<file path="src/rtl/sdp_ram_responder_if.sv">
// Write / read-request / read-return bus between the delay-line controller and the RAM responder.
// Strobes are valid-only: w_valid and ar_valid are accepted on every rising edge they are high; r_valid pulses once per accepted read.
interface sdp_ram_responder_if #(
   parameter int WIDTH = 10,
   parameter int AW    = 6
);
   logic             w_valid;
   logic [AW-1:0]    w_address;
   logic [WIDTH-1:0] w_data;
   logic             ar_valid;
   logic [AW-1:0]    ar_address;
   logic             r_valid;
   logic [WIDTH-1:0] r_data;
   logic             err_addr;

   modport master (
      output w_valid, w_address, w_data, ar_valid, ar_address,
      input  r_valid, r_data, err_addr
   );

   modport slave (
      input  w_valid, w_address, w_data, ar_valid, ar_address,
      output r_valid, r_data, err_addr
   );
endinterface

</file>
<file path="src/rtl/sdp_ram_responder.sv">
// Simple-dual-port RAM with a fixed-latency read pipeline, selectable read-during-write
// result and a sticky out-of-range address flag.
module sdp_ram_responder #(
   parameter int    WIDTH        = 10,
   parameter int    DEPTH        = 64,
   parameter int    READ_LATENCY = 1,
   parameter string RDW_MODE     = "NEW"
) (
   input logic                 clk,
   input logic                 reset,
   sdp_ram_responder_if.slave  bus
);
   localparam int AW      = $clog2(DEPTH);
   localparam bit POW2    = (DEPTH == (1 << AW));
   localparam bit RDW_NEW = (RDW_MODE == "NEW");

   logic [WIDTH-1:0] mem [DEPTH];
   logic [READ_LATENCY-1:0] vld;
   logic [WIDTH-1:0] dat [READ_LATENCY];
   logic             err;
   logic             w_oor;
   logic             ar_oor;
   logic             hit;
   logic [WIDTH-1:0] rd_word;

   // A power-of-two depth covers every address code, so nothing can be out of range.
   always_comb begin
      w_oor  = 1'b0;
      ar_oor = 1'b0;
      if (!POW2) begin
         w_oor  = ({1'b0, bus.w_address}  >= (AW+1)'(DEPTH));
         ar_oor = ({1'b0, bus.ar_address} >= (AW+1)'(DEPTH));
      end
   end

   always_comb begin
      hit     = bus.w_valid && !w_oor && (bus.w_address == bus.ar_address);
      rd_word = '0;
      if (!ar_oor) begin
         if (RDW_NEW && hit) rd_word = bus.w_data;
         else                rd_word = mem[bus.ar_address];
      end
   end

   // Array content is never cleared; reset only blocks writes while it is held.
   always_ff @(posedge clk or negedge reset) begin
      if (!reset) begin
      end else if (bus.w_valid && !w_oor) begin
         mem[bus.w_address] <= bus.w_data;
      end
   end

   // Data stages only advance behind a valid bit, so the last stage holds the most recent return.
   always_ff @(posedge clk or negedge reset) begin
      if (!reset) begin
         vld <= '0;
         err <= 1'b0;
         for (int i = 0; i < READ_LATENCY; i++) dat[i] <= '0;
      end else begin
         vld[0] <= bus.ar_valid;
         if (bus.ar_valid) dat[0] <= rd_word;
         for (int i = 1; i < READ_LATENCY; i++) begin
            vld[i] <= vld[i-1];
            if (vld[i-1]) dat[i] <= dat[i-1];
         end
         if ((bus.w_valid && w_oor) || (bus.ar_valid && ar_oor)) err <= 1'b1;
      end
   end

   assign bus.r_valid  = vld[READ_LATENCY-1];
   assign bus.r_data   = dat[READ_LATENCY-1];
   assign bus.err_addr = err;
endmodule

</file>
<file path="src/flat_wrapper.sv">
// flat-port wrapper written by rule: the top's interface ports become plain ports
module sdp_ram_responder_flat 
#(
   parameter int    WIDTH        = 10,
   parameter int    DEPTH        = 64,
   parameter int    READ_LATENCY = 1,
   parameter string RDW_MODE     = "   "
)
  (clk, reset, bus_w_valid, bus_w_address, bus_w_data, bus_ar_valid, bus_ar_address, bus_r_valid, bus_r_data, bus_err_addr);
  sdp_ram_responder_if #(.WIDTH(WIDTH), .AW(6)) bus_i ();
  input logic clk;
  input logic reset;
  input wire logic [$bits(bus_i.w_valid)-1:0] bus_w_valid;
  input wire logic [$bits(bus_i.w_address)-1:0] bus_w_address;
  input wire logic [$bits(bus_i.w_data)-1:0] bus_w_data;
  input wire logic [$bits(bus_i.ar_valid)-1:0] bus_ar_valid;
  input wire logic [$bits(bus_i.ar_address)-1:0] bus_ar_address;
  output wire logic [$bits(bus_i.r_valid)-1:0] bus_r_valid;
  output wire logic [$bits(bus_i.r_data)-1:0] bus_r_data;
  output wire logic [$bits(bus_i.err_addr)-1:0] bus_err_addr;
  assign bus_i.w_valid = bus_w_valid;
  assign bus_i.w_address = bus_w_address;
  assign bus_i.w_data = bus_w_data;
  assign bus_i.ar_valid = bus_ar_valid;
  assign bus_i.ar_address = bus_ar_address;
  assign bus_r_valid = bus_i.r_valid;
  assign bus_r_data = bus_i.r_data;
  assign bus_err_addr = bus_i.err_addr;
  sdp_ram_responder #(.WIDTH(WIDTH), .DEPTH(DEPTH), .READ_LATENCY(READ_LATENCY), .RDW_MODE(RDW_MODE)) u_core (.clk(clk), .reset(reset), .bus(bus_i));
endmodule
</file>
<file path="config.mk">
export PLATFORM = ihp-sg13g2
export DESIGN_NAME = sdp_ram_responder_flat
export DESIGN_NICKNAME = d
export VERILOG_FILES = /design/src/rtl/sdp_ram_responder_if.sv /design/src/rtl/sdp_ram_responder.sv /design/src/flat_wrapper.sv
export SDC_FILE = /design/constraint.sdc
export NUM_CORES = 1
export LEC_CHECK = 0
export BUFFER_PORTS_ARGS = -buffer_cell sg13g2_buf_2
export CELL_PAD_IN_SITES_DETAIL_PLACEMENT = 0
export CELL_PAD_IN_SITES_GLOBAL_PLACEMENT = 2
export CORE_ASPECT_RATIO = 0.9
export CORE_MARGIN = 24
export CORE_UTILIZATION = 49
export DETAILED_ROUTE_END_ITERATION = 7
export PLACE_DENSITY = 0.94
export SETUP_SLACK_MARGIN = 0.5
export SYNTH_ARGS = -nofsm -noshare
export SYNTH_HDL_FRONTEND = slang
export SYNTH_SLANG_ARGS = --single-unit
</file>
<file path="constraint.sdc">
create_clock -name clk -period 1.8 [get_ports clk]
set_input_delay 0.54 -clock clk [delete_from_list [all_inputs] [get_ports clk]]
set_output_delay 0.54 -clock clk [all_outputs]
set_load 0.005 [all_outputs]
</file>
### After elaboration in Yosys (flattened, before gate mapping)

Memory sizes are Yosys's and may differ from the RTL's. A register that Yosys moved wholly into a read port is not among the register bits.
Cells that the tools add are included.

| operators by class | value |
|---|---|
| reduce and logical (&&, ||, !) cells | 2 |
| muxes and demuxes | 2 |

Operator list:

| operator | count |
|---|---|
| two-way mux 1 bit | 2 |
| logical AND 1 bit | 1 |
| logical NOT 1 bit | 1 |

| storage, ports and cells | value |
|---|---|
| RAM bits | 640 |
| flip-flop bits (word level) | 1 |
| memories | 1 |
| output and inout port bits | 12 |

Memories:

| name | words | bits a word | read ports | clocked after Yosys merged registers in | write ports | line | RTL |
|---|---|---|---|---|---|---|---|
| u_core.mem | 64 | 10 | 1 | 1 | 1 | sdp_ram_responder.sv:17 | `logic [WIDTH-1:0] mem [DEPTH];` |

### Depth between registers and ports, before layout

Gate-level depths: netlist of the first run.

| logic depth | value |
|---|---|
| depth in word-level cells | 3 |
| depth in mapped cells | 8 |
| gate-level depth less buffers | 5 |

### Worst setup path before layout of the first run

OpenSTA, ideal clock, no wires.

| path | value |
|---|---|
| kind | input to register |
| start point | in bus_ar_address[2] |
| end point | reg u_core.dat, in the netlist u_core.bus.r_data[9] (read register of u_core.mem) |
| required time | 1.677 ns |
| setup slack | 0.301 ns |
| path buffers | 3 |
| arrival time | 1.376 ns |
| library setup time | 0.123 ns |
| stages | 7 |
| path through | buf_16 > buf_16 > buf_16 > mux4_1 > mux4_1 > a221oi_1 > nand2b_1 |

RTL lines:

| what | line | RTL |
|---|---|---|
| start, declared | flat_wrapper.sv:17 | `input wire logic [$bits(bus_i.ar_address)-1:0] bus_ar_address;` |
| end, declared | sdp_ram_responder.sv:19 | `logic [WIDTH-1:0] dat [READ_LATENCY];` |

==> out/summary.txt, run 1 <==
Worst Tran Pin Value -> 0.326 ns
Clock Sinks -> 651
Power Density -> 550 nW/µm²
post-synth top area share -> 57.4%
placed cells -> 2765
total power draw -> 37.8 mW
setup_tns -> 0 ns
R2R setup slack -> 0.70 ns
final slew viol count -> 0
DR DRC count -> 0
CP bufs+invs -> 4
status -> complete, but fails checks
Root Driver -> buf_16
CP Launch Point -> bus_ar_address[2]
Port Buffers -> 36
DRT iter0 DRCs -> 649
Clock Pin Slew Worst Setup and Hold Paths -> 0.03 ns
critical path capture point type -> register
cell internal pwr -> 31.8 mW
max-fanout violation count -> 1
All-Layer GR Usage -> 9.66%
min Tclk post-route -> 1.42 ns
Post-CTS Hold Fix Bufs -> 0
Area after DPL -> 62400 µm²
Metal4 wire length -> 1.43 mm
nets -> 2931
Setup Skew -> 0.0113 ns
clk buf depth -> 3
Flop pwr share -> 57.3%
main flop type after synthesis -> dfrbpq_1
leak pwr -> 3240 nW
RSZ-0062 raised after global routing -> yes
top cell type by total area after synthesis -> dfrbpq_1
hpwl dp -> 84.0 mm
hold path startpoint -> u_core.mem[6][8]
Filler cells -> 4938
post-synthesis instance area -> 55600 µm²
core area -> 111000 µm²
Tap Cells -> 0
Net Sw Power -> 5.93 mW
Metal2 wire length -> 56.6 mm
layout cell share with drive strength beyond 1 -> 15.9%
first-pass GRT wire length -> 162 mm
cells on worst reg2reg path -> 5
Register Area -> 31900 µm²
max-cap violations -> 0
Net Sw Frac -> 15.7%
critical path class -> input pin to register
Metal3 Wirelength -> 52.3 mm
synthesis-to-finish area growth -> 23.6%
Post-Syn Instances -> 1938
CP top delay family -> multiplexers
Setup violations, final -> 0
vias in the first global route -> 19.9k
multi-input logic area -> 21000 µm²
ANT nets after route -> 0
Num CTS Buffers -> 99
max incr delay on CP -> 0.22 ns
RR Endpoint -> u_core.bus.r_data[1]
Die Span Y -> 368 µm
io pins -> 38
Final Util -> 61.7%
fmax -> 702 MHz
Mean Syn Cell Area -> 28.7 µm²
Area contributors post-synth -> dfrbpq_1, mux2_1, mux4_1, buf_4, buf_16
worst min path class -> register to register
Comb pwr share -> 6.7%
H-Tree Depth -> 4
drt wl/cell -> 37.8 µm
antenna cells -> 0
initial cell density of the core -> 50.0%
Hold Path End -> u_core.mem[6][8]
CP arrival -> 1.64 ns
fin cells -> 2918
Tcrit/Tclk final -> 79.1%
Cell variety after synth -> 33
Rows -> 83
FF+latch count, synth -> 651
failing checks -> max-fanout violations
Clk Latency, worst-skew pair -> 0.35 ns
sequential share of the synthesized area -> 57.4%
CTS tree -> done
gr ovfl total -> 0
startpoint types -> input pin
crit-path most repeated cell -> buf_16
Clk pwr share -> 36.1%
Total Wirelength -> 110 mm
Placer Congestion -> 0.488
Data required, critical path -> 2.02 ns
via/cell ratio -> 6.09
top cells by count, synth -> mux2_1, dfrbpq_1, mux4_1, buf_4
Slew HR -> 87.0%
Worst path slowest cell -> mux4_1
die area -> 148000 µm²
routed vias -> 17.8k
most common cell in the netlist -> mux2_1
yosys warns -> 1
Detailed Routing Iterations Pass 1 -> 7
Cell Chain, Critical Path -> buf_16, buf_16, buf_16, buf_16, mux4_1, mux4_1, nand2b_1, nand4_1, nand3_1
reg2reg start -> u_core.mem[55][1]
final instance area -> 68700 µm²
largest net degree at the start of global routing -> 17
antenna violations before repair -> 0
die width -> 403 µm
hold depth -> 1
maximum vdd ir drop -> 10200 µV
Fin. Hold Viols -> 0
Worst Path Max Fanout -> 7
metal layers:
layer	vias up	track usage, %	part of all wire, %
Metal1	9159	-	-
Metal2	8413	22.1	51
Metal3	199	16.9	47
Metal4	2	0.0448	1.3
Metal5	-	0	0.031
cells in the final DEF (no fill, tap or decap), types with 7 or more instances in the layout:
cell type and instances:
a221oi_1 7, a22oi_1 27, buf_1 191, buf_16 138, buf_2 105, buf_4 41, buf_8 82, dfrbpq_1 644
dfrbpq_2 7, mux2_1 655, mux4_1 176, nand2_1 25, nand2_2 13, nand2b_1 11, nand3_1 17, nand4_1 12
nor2_1 14, nor2_2 61, nor2b_2 7, tiehi 640
cell type report:
type                            instances  area share [%]
Sequential cell                       651            46.4
Multi-Input combinational cell       1062            30.5
Timing Repair Buffer                  443            8.67
Clock buffer                          114            7.53
Tie cell                              641            6.77
Inverter                                7          0.0792
power groups by stage:
stage | Sequential, mW | Clock, mW | Combinational, mW
finish | 21.6 | 13.6 | 2.52
global placement | 21.7 | 0 | 2.34
CTS | 21.6 | 13.7 | 2.46
detailed placement | 21.8 | 0 | 2.38
global route | 21.7 | 14.2 | 2.69
floorplan | 21.6 | 0 | 1.84
worst register-to-register path, stage by stage (launching register included):
cell and delay, ns:
dfrbpq_1 0.18, mux4_1 0.22, mux4_1 0.24, a22oi_1 0.13
buf_2 0.16, nand2_2 0.06
metrics by stage:
stage / hold slack, ns / worst slack [ns]
finish: 0.314 / 0.376
global route: 0.296 / 0.380
CTS: 0.299 / 0.411
detailed placement: 0.309 / -0.230
global placement: 0.308 / -0.213
floorplan: 0.287 / 0.313
how the worst max path moves through the flow:
stage	to	slack [ns]	cells past startpoint
after global placement	u_core.bus.r_data[5]	-0.21	8
after CTS	u_core.bus.r_data[7]	0.41	9
final	u_core.bus.r_data[6]	0.38	9
after detailed placement	u_core.bus.r_data[5]	-0.23	8
after floorplan	u_core.bus.r_data[9]	0.31	7
after global routing	u_core.bus.r_data[7]	0.38	9
flip-flops by register name, summed over array words and instances (netlist names):
register,flops
u_core.bus.r_data,10
u_core.bus.r_valid,1
u_core.mem,640
repair_timing:
item	in CTS	in global routing
pin swaps	21	28
setup endpoints to repair	144	372
gates resized for setup	66	45
setup buffers	15	24
hold endpoints to repair	0	0
cells by family (layout without fill, tap and decap cells):
group,Yosys count,in the layout,share of synthesized area (%)
mux,834,834,33.5
simple gates,186,186,2.76
other cells,2,641,0.0261
buf+inv,223,564,5.47
compound gates,42,42,0.847
flops,651,651,57.4
(Power assumes the default switching activity.)
==> run 2: changes to the inputs <==
--- a/config.mk
+++ b/config.mk
@@ -10,9 +10,9 @@
 export CELL_PAD_IN_SITES_GLOBAL_PLACEMENT = 2
 export CORE_ASPECT_RATIO = 0.9
 export CORE_MARGIN = 24
-export CORE_UTILIZATION = 49
+export CORE_UTILIZATION = 44
 export DETAILED_ROUTE_END_ITERATION = 7
-export PLACE_DENSITY = 0.94
+export PLACE_DENSITY = 0.9
 export SETUP_SLACK_MARGIN = 0.5
 export SYNTH_ARGS = -nofsm -noshare
 export SYNTH_HDL_FRONTEND = slang
==> constraint.sdc (replaced) <==
create_clock -name clk -period 1.3 [get_ports clk]
set_input_delay 0.39 -clock clk [delete_from_list [all_inputs] [get_ports clk]]
set_output_delay 0.39 -clock clk [all_outputs]
set_load 0.005 [all_outputs]
==> run 2 against run 1 <==
The run ends with max-fanout violations, negative setup slack unresolved. Utilization fell by 3.9 points. Non-clock buffer count rose by 104. Die area rose by 9.9%. Design area rose by 4.9%. Worst hold slack got worse by 0.13 ns. Sequential power rose by 39%. Count of clock-buffer cells in the layout did not move. Register-to-register slack got worse by 0.58 ns. First-iteration DRC count rose by 25%. Clock power rose by 39%. Critical endpoint is now u_core.bus.r_data[4]. Largest cell class unchanged.
==> out/summary.txt, run 2 (same netlist as run 1, synthesis figures left out) <==
status -> complete, but fails checks
failing checks -> max-fanout violations, negative setup slack
Num CTS Buffers -> 99 (unchanged)
Post-CTS Hold Fix Bufs -> 0 (unchanged)
All-Layer GR Usage -> 8.96% (-0.70 points)
Root Driver -> buf_16
Hold Path End -> u_core.bus.r_valid
commonest non-fill, non-tap cell in the layout -> mux2_1
Clock Pin Slew Worst Setup and Hold Paths -> 0.03 ns (about the same)
Slew HR -> 87.0% (about the same)
core area -> 125000 µm² (+12%)
CP arrival -> 1.63 ns (about the same)
Setup violations, final -> 8 (+8)
Die Span Y -> 385 µm (+4.8%)
RR Endpoint -> u_core.bus.r_data[8]
vias in the first global route -> 20.3k (+2.1%)
most frequent cells in the layout -> mux2_1, dfrbpq_1, tiehi, buf_8, mux4_1
max-cap violations -> 0 (unchanged)
layout cell share with drive strength beyond 1 -> 19.4% (+3.5 points)
RSZ-0062 raised after global routing -> yes
Port Buffers -> 36 (unchanged)
Total Wirelength -> 113 mm (+2.4%)
Worst Path Max Fanout -> 6 (-1)
synthesis-to-finish area growth -> 29.7%
Biggest register -> u_core.mem
nets -> 3035 (+3.5%)
clk buf depth -> 3 (unchanged)
gr ovfl total -> 0 (unchanged)
H-Tree Depth -> 4 (unchanged)
final slew viol count -> 0 (unchanged)
via/cell ratio -> 6.08 (-0.14%)
critical path capture point type -> register
hold depth -> 1 (unchanged)
Fin. Hold Viols -> 0 (unchanged)
startpoint types -> input pin
Clock Sinks -> 651 (unchanged)
max reg flops -> 640 (unchanged)
io pins -> 38 (unchanged)
Rows -> 88 (+6.0%)
leak pwr -> 3940 nW (+22%)
R2R setup slack -> 0.12 ns (-0.58 ns)
Data required, critical path -> 1.52 ns (-0.50 ns)
Cell Chain, Critical Path -> buf_16, buf_16, buf_2, buf_16, buf_16, buf_2, mux4_1, mux4_1, a22oi_1, buf_4, nand2_1
worst min path class -> input pin to register
routed vias -> 18.4k (+3.4%)
ANT nets after route -> 0 (unchanged)
max incr delay on CP -> 0.24 ns (+0.02 ns)
die width -> 423 µm (+4.9%)
critical path class -> input pin to register
setup_tns -> -0.359 ns (-0.359 ns)
Tap Cells -> 0 (unchanged)
Worst path slowest cell -> mux4_1
drt wl/cell -> 37.4 µm (-1.1%)
Setup Skew -> 0.00796 ns (-0.00333 ns)
cells on worst reg2reg path -> 5 (unchanged)
initial cell density of the core -> 44.6% (-5.3 points)
DRT iter0 DRCs -> 814 (+25%)
crit-path most repeated cell -> buf_16
fmax -> 714 MHz
hold path startpoint -> bus_ar_valid
Clk Latency, worst-skew pair -> 0.35 ns (about the same)
Worst Tran Pin Value -> 0.327 ns (+0.000515 ns)
largest net degree at the start of global routing -> 17 (unchanged)
CTS tree -> done
max-fanout violation count -> 1 (unchanged)
first-pass GRT wire length -> 165 mm (+1.6%)
hpwl dp -> 86.0 mm (+2.4%)
Place WS -> -0.725 ns (-0.495 ns)
PnR worst setup slack -> -0.101 ns (-0.477 ns)
Power Density -> 730 nW/µm² (+33%)
reg2reg start -> u_core.mem[31][8]
DR DRC count -> 0 (unchanged)
Placer Congestion -> 0.493 (+1.0%)
antenna cells -> 0 (unchanged)
min Tclk post-route -> 1.40 ns
antenna violations before repair -> 0 (unchanged)
Detailed Routing Iterations Pass 1 -> 5 (-2)
maximum vdd ir drop -> 17600 µV (+73%)
Tcrit/Tclk final -> 108%
die area -> 163000 µm² (+9.9%)
==> run 2: cell count changes in the layout (fill, tap and decap cells not counted), moves of 7 or more <==
cell,change
buf_8,+127
buf_2,-7
buf_4,-11
buf_1,-21
buf_16,+16
==> run 2: how the worst max path moves through the flow <==
stage                                  from                    to  slack, ns  depth (start not counted)
after global routing      bus_ar_address[2]  u_core.bus.r_data[8]      -0.11                          9
after CTS                 bus_ar_address[2]  u_core.bus.r_data[8]      -0.01                          9
after global placement    bus_ar_address[1]  u_core.bus.r_data[8]      -0.55                          9
after floorplan           bus_ar_address[2]  u_core.bus.r_data[9]      -0.04                          7
after detailed placement  bus_ar_address[1]  u_core.bus.r_data[5]      -0.72                         10
final                     bus_ar_address[2]  u_core.bus.r_data[4]      -0.10                         11
==> run 2: timing repair <==
action,in CTS,in global routing
setup buffers,40,16
setup endpoints to repair,668,661
gates resized for setup,103,42
pin swaps,53,37
==> run 2: stage by stage <==
step | total power, mW | area [µm²] | util (%) | cells | hold WS [ns]
final | 52.6 | 72100 | 57.9 | 3022 | 0.189
after global routing | 53.8 | 72100 | 57.9 | 3022 | 0.110
after detailed placement | 33.6 | 64900 | 52.1 | 2852 | 0.310
after floorplan | 32.4 | 61400 | - | 2577 | 0.287
after CTS | 52.6 | 71400 | 57.4 | 3006 | 0.118
after global placement | 33.5 | 64900 | 52.1 | 2850 | 0.308
==> run 2: power breakdown <==
| group | switching, mW | internal, mW |
|---|---|---|
| clock | 6.17 | 12.7 |
| combinational | 1.47 | 2.27 |
| sequential | 0.640 | 29.4 |
| total | 8.27 | 44.3 |
==> run 2: layer usage <==
layer   track usage, %  wire (µm)
Metal5               0         88
Metal2            21.1      59000
Metal4           0.118       2050
Metal3            15.1      51800
==> run 2: area by class of cell <==
| cell class | count | area (µm²) |
|---|---|---|
| Timing Repair Buffer | 547 | 9300 |
| Inverter | 7 | 70.8 |
| Clock buffer | 114 | 5170 |
| Fill cell | 5814 | 52500 |
| Sequential cell | 651 | 31900 |
| Tie cell | 641 | 4650 |
| Multi-Input combinational cell | 1062 | 21000 |
==> run 2: worst max-delay path: cells and delay by family <==
kind,cells,cell delay (ns)
AND/OR/NAND/NOR,1,0.05
AO/OA/AOI/OAI,1,0.12
multiplexers,2,0.47
buffers and inverters,7,0.58
==> run 3: changes to the inputs <==
--- a/config.mk
+++ b/config.mk
@@ -6,11 +6,11 @@
 export NUM_CORES = 1
 export LEC_CHECK = 0
 export BUFFER_PORTS_ARGS = -buffer_cell sg13g2_buf_2
-export CELL_PAD_IN_SITES_DETAIL_PLACEMENT = 0
-export CELL_PAD_IN_SITES_GLOBAL_PLACEMENT = 2
+export CELL_PAD_IN_SITES_DETAIL_PLACEMENT = 1
+export CELL_PAD_IN_SITES_GLOBAL_PLACEMENT = 1
 export CORE_ASPECT_RATIO = 0.9
 export CORE_MARGIN = 24
-export CORE_UTILIZATION = 44
+export CORE_UTILIZATION = 49
 export DETAILED_ROUTE_END_ITERATION = 7
 export PLACE_DENSITY = 0.9
 export SETUP_SLACK_MARGIN = 0.5
==> run 3 against run 2 <==
Critical endpoint is now u_core.bus.r_data[2]. Design area down 1.4%. Count of clock-buffer cells in the layout stayed put. Clock skew increased by 0.0066 ns. Highest routed layer unchanged. Largest power group unchanged. Clock power increased by 3%. Flip-flop and latch count is the same. Wire length increased by 28%. The flow still finishes with violations (max-fanout violations, negative setup slack). First-iteration DRC count rose by 96%. Critical path depth decreased by 1. Combinational power grew 5%. Sequential share of layout area rose by 0.63 points.
==> out/summary.txt, run 3 (same netlist as run 1, synthesis figures left out) <==
Clock Sinks -> 651 (unchanged)
CP Launch Point -> bus_ar_address[2]
Slew HR -> 88.0% (+1.1 points)
max-cap violations -> 0 (unchanged)
via/cell ratio -> 6.94 (+14%)
antenna cells -> 0 (unchanged)
GRT Metal2 Usage -> 31.8% (+11 points)
Clk Latency, worst-skew pair -> 0.36 ns (about the same)
Num CTS Buffers -> 99 (unchanged)
first-pass GRT wire length -> 204 mm (+23%)
hpwl dp -> 93.4 mm (+8.7%)
Worst Path Max Fanout -> 5 (-1)
most frequent cells in the layout -> mux2_1, dfrbpq_1, tiehi, mux4_1, buf_8
Clock Pin Slew Worst Setup and Hold Paths -> 0.03 ns (about the same)
Detailed Routing Iterations Pass 1 -> 5 (unchanged)
ANT nets after route -> 0 (unchanged)
Filler cells -> 5769 (-0.77%)
RSZ-0062 raised after global routing -> yes
H-Tree Depth -> 4 (unchanged)
Port Buffers -> 36 (unchanged)
min Tclk post-route -> 1.41 ns (+0.00980 ns)
Worst Setup EP -> u_core.bus.r_data[2]
Setup Skew -> 0.0145 ns (+0.00656 ns)
Biggest register -> u_core.mem
Fin. Hold Viols -> 0 (unchanged)
Tcrit/Tclk final -> 109% (+0.75 points)
Worst Tran Pin Value -> 0.300 ns (-0.0268 ns)
CTS tree -> done
GR Util Metal4 -> 0.571% (+0.45 points)
Place WS -> -0.975 ns (-0.251 ns)
max-fanout violation count -> 1 (unchanged)
DR DRC count -> 0 (unchanged)
antenna violations before repair -> 1 (+1)
status -> complete, but fails checks
Setup violations, final -> 9 (+1)
Power Density -> 752 nW/µm² (+3.0%)
worst min path class -> input pin to register
RR Endpoint -> u_core.bus.r_data[8]
io pins -> 38 (unchanged)
grt peak-use layer -> Metal2
commonest non-fill, non-tap cell in the layout -> mux2_1
clk buf depth -> 3 (unchanged)
critical path class -> input pin to register
Rows -> 83 (-5.7%)
Final Util -> 63.9% (+6.0 points)
Placer Congestion -> 0.477 (-3.3%)
failing checks -> max-fanout violations, negative setup slack
Total Wirelength -> 144 mm (+28%)
die width -> 403 µm (-4.6%)
gr ovfl total -> 0 (unchanged)
layout cell share with drive strength beyond 1 -> 19.1% (-0.29 points)
R2R setup slack -> 0.04 ns (-0.08 ns)
die area -> 148000 µm² (-9.0%)
Min Hold Slack -> 0.158 ns (-0.0304 ns)
initial cell density of the core -> 50.0% (+5.3 points)
startpoint types -> input pin
reg2reg start -> u_core.mem[11][8]
max reg flops -> 640 (unchanged)
nets -> 2992 (-1.4%)
core area -> 111000 µm² (-11%)
routed vias -> 20.7k (+12%)
critical path capture point type -> register
Post-CTS Hold Fix Bufs -> 0 (unchanged)
Data required, critical path -> 1.50 ns (-0.02 ns)
largest net degree at the start of global routing -> 17 (unchanged)
total power draw -> 53.4 mW (+1.5%)
vias in the first global route -> 21.9k (+7.4%)
final slew viol count -> 0 (unchanged)
DRT iter0 DRCs -> 1596 (+96%)
Die Span Y -> 368 µm (-4.6%)
fin cells -> 2979 (-1.4%)
maximum vdd ir drop -> 13400 µV (-24%)
global-route Metal3 utilization -> 18.3% (+3.2 points)
synthesis-to-finish area growth -> 27.9%
PnR worst setup slack -> -0.111 ns (-0.00980 ns)
cells on worst reg2reg path -> 6 (+1)
All-Layer GR Usage -> 12.4% (+3.4 points)
placed cells -> 2833 (-0.67%)
CP arrival -> 1.61 ns (-0.02 ns)
Root Driver -> buf_16
fmax -> 709 MHz (-0.69%)
drt wl/cell -> 48.5 µm (+30%)
leak pwr -> 2840 nW (-28%)
Tap Cells -> 0 (unchanged)
## run 3: cell type report
cell class	instances	area [µm²]	share of cell area [%]
multi-input cells	1062	21000	29.5
tie cells	641	4650	6.54
flip-flops and latches	651	31900	44.9
repair buffers	504	8340	11.7
inverters	7	47.2	0.0664
clock buffers	114	5170	7.27
## run 3: power by group
group / switching [mW] / internal, mW
clock: 6.67 / 12.7
sequential: 0.755 / 29.3
combinational: 1.75 / 2.17
## run 3: through the flow
| step | instance area, µm² | setup TNS (ns) |
|---|---|---|
| CTS | 70600 | -0.324 |
| global route | 71100 | -0.409 |
| floorplan | 61400 | -0.0565 |
| finish | 71100 | -0.545 |
| global placement | 64000 | -96.75 |
| detailed placement | 64000 | -120.02 |
## run 3: routing by layer
metal	part of all wire (%)	wire [µm]
Metal3	40	58000
Metal2	55	79300
Metal5	0.066	96
Metal4	4.8	6990
## run 3: how the worst min path moves through the flow
stage	from	end	cells past startpoint
floorplan	u_core.bus.r_data[3]	u_core.bus.r_data[3]	2
global placement	u_core.mem[16][3]	u_core.mem[16][3]	1
detailed placement	u_core.mem[37][2]	u_core.mem[37][2]	1
CTS	bus_ar_valid	u_core.bus.r_valid	1
global route	bus_ar_valid	u_core.bus.r_valid	1
finish	bus_ar_valid	u_core.bus.r_valid	1
## run 3: repair_timing
action,CTS,global route
cloned,0,0
endpoints found under the setup margin,668,661
gates resized for setup,128,45
setup buffers,23,9
pin swaps,42,36
## run 3: critical path, stage by stage
cell     delay, ns
buf_16        0.06
buf_16        0.07
buf_16        0.07
buf_16        0.07
buf_16        0.07
buf_16        0.07
mux4_1        0.26
mux4_1        0.26
a22oi_1       0.10
nand3_1       0.14
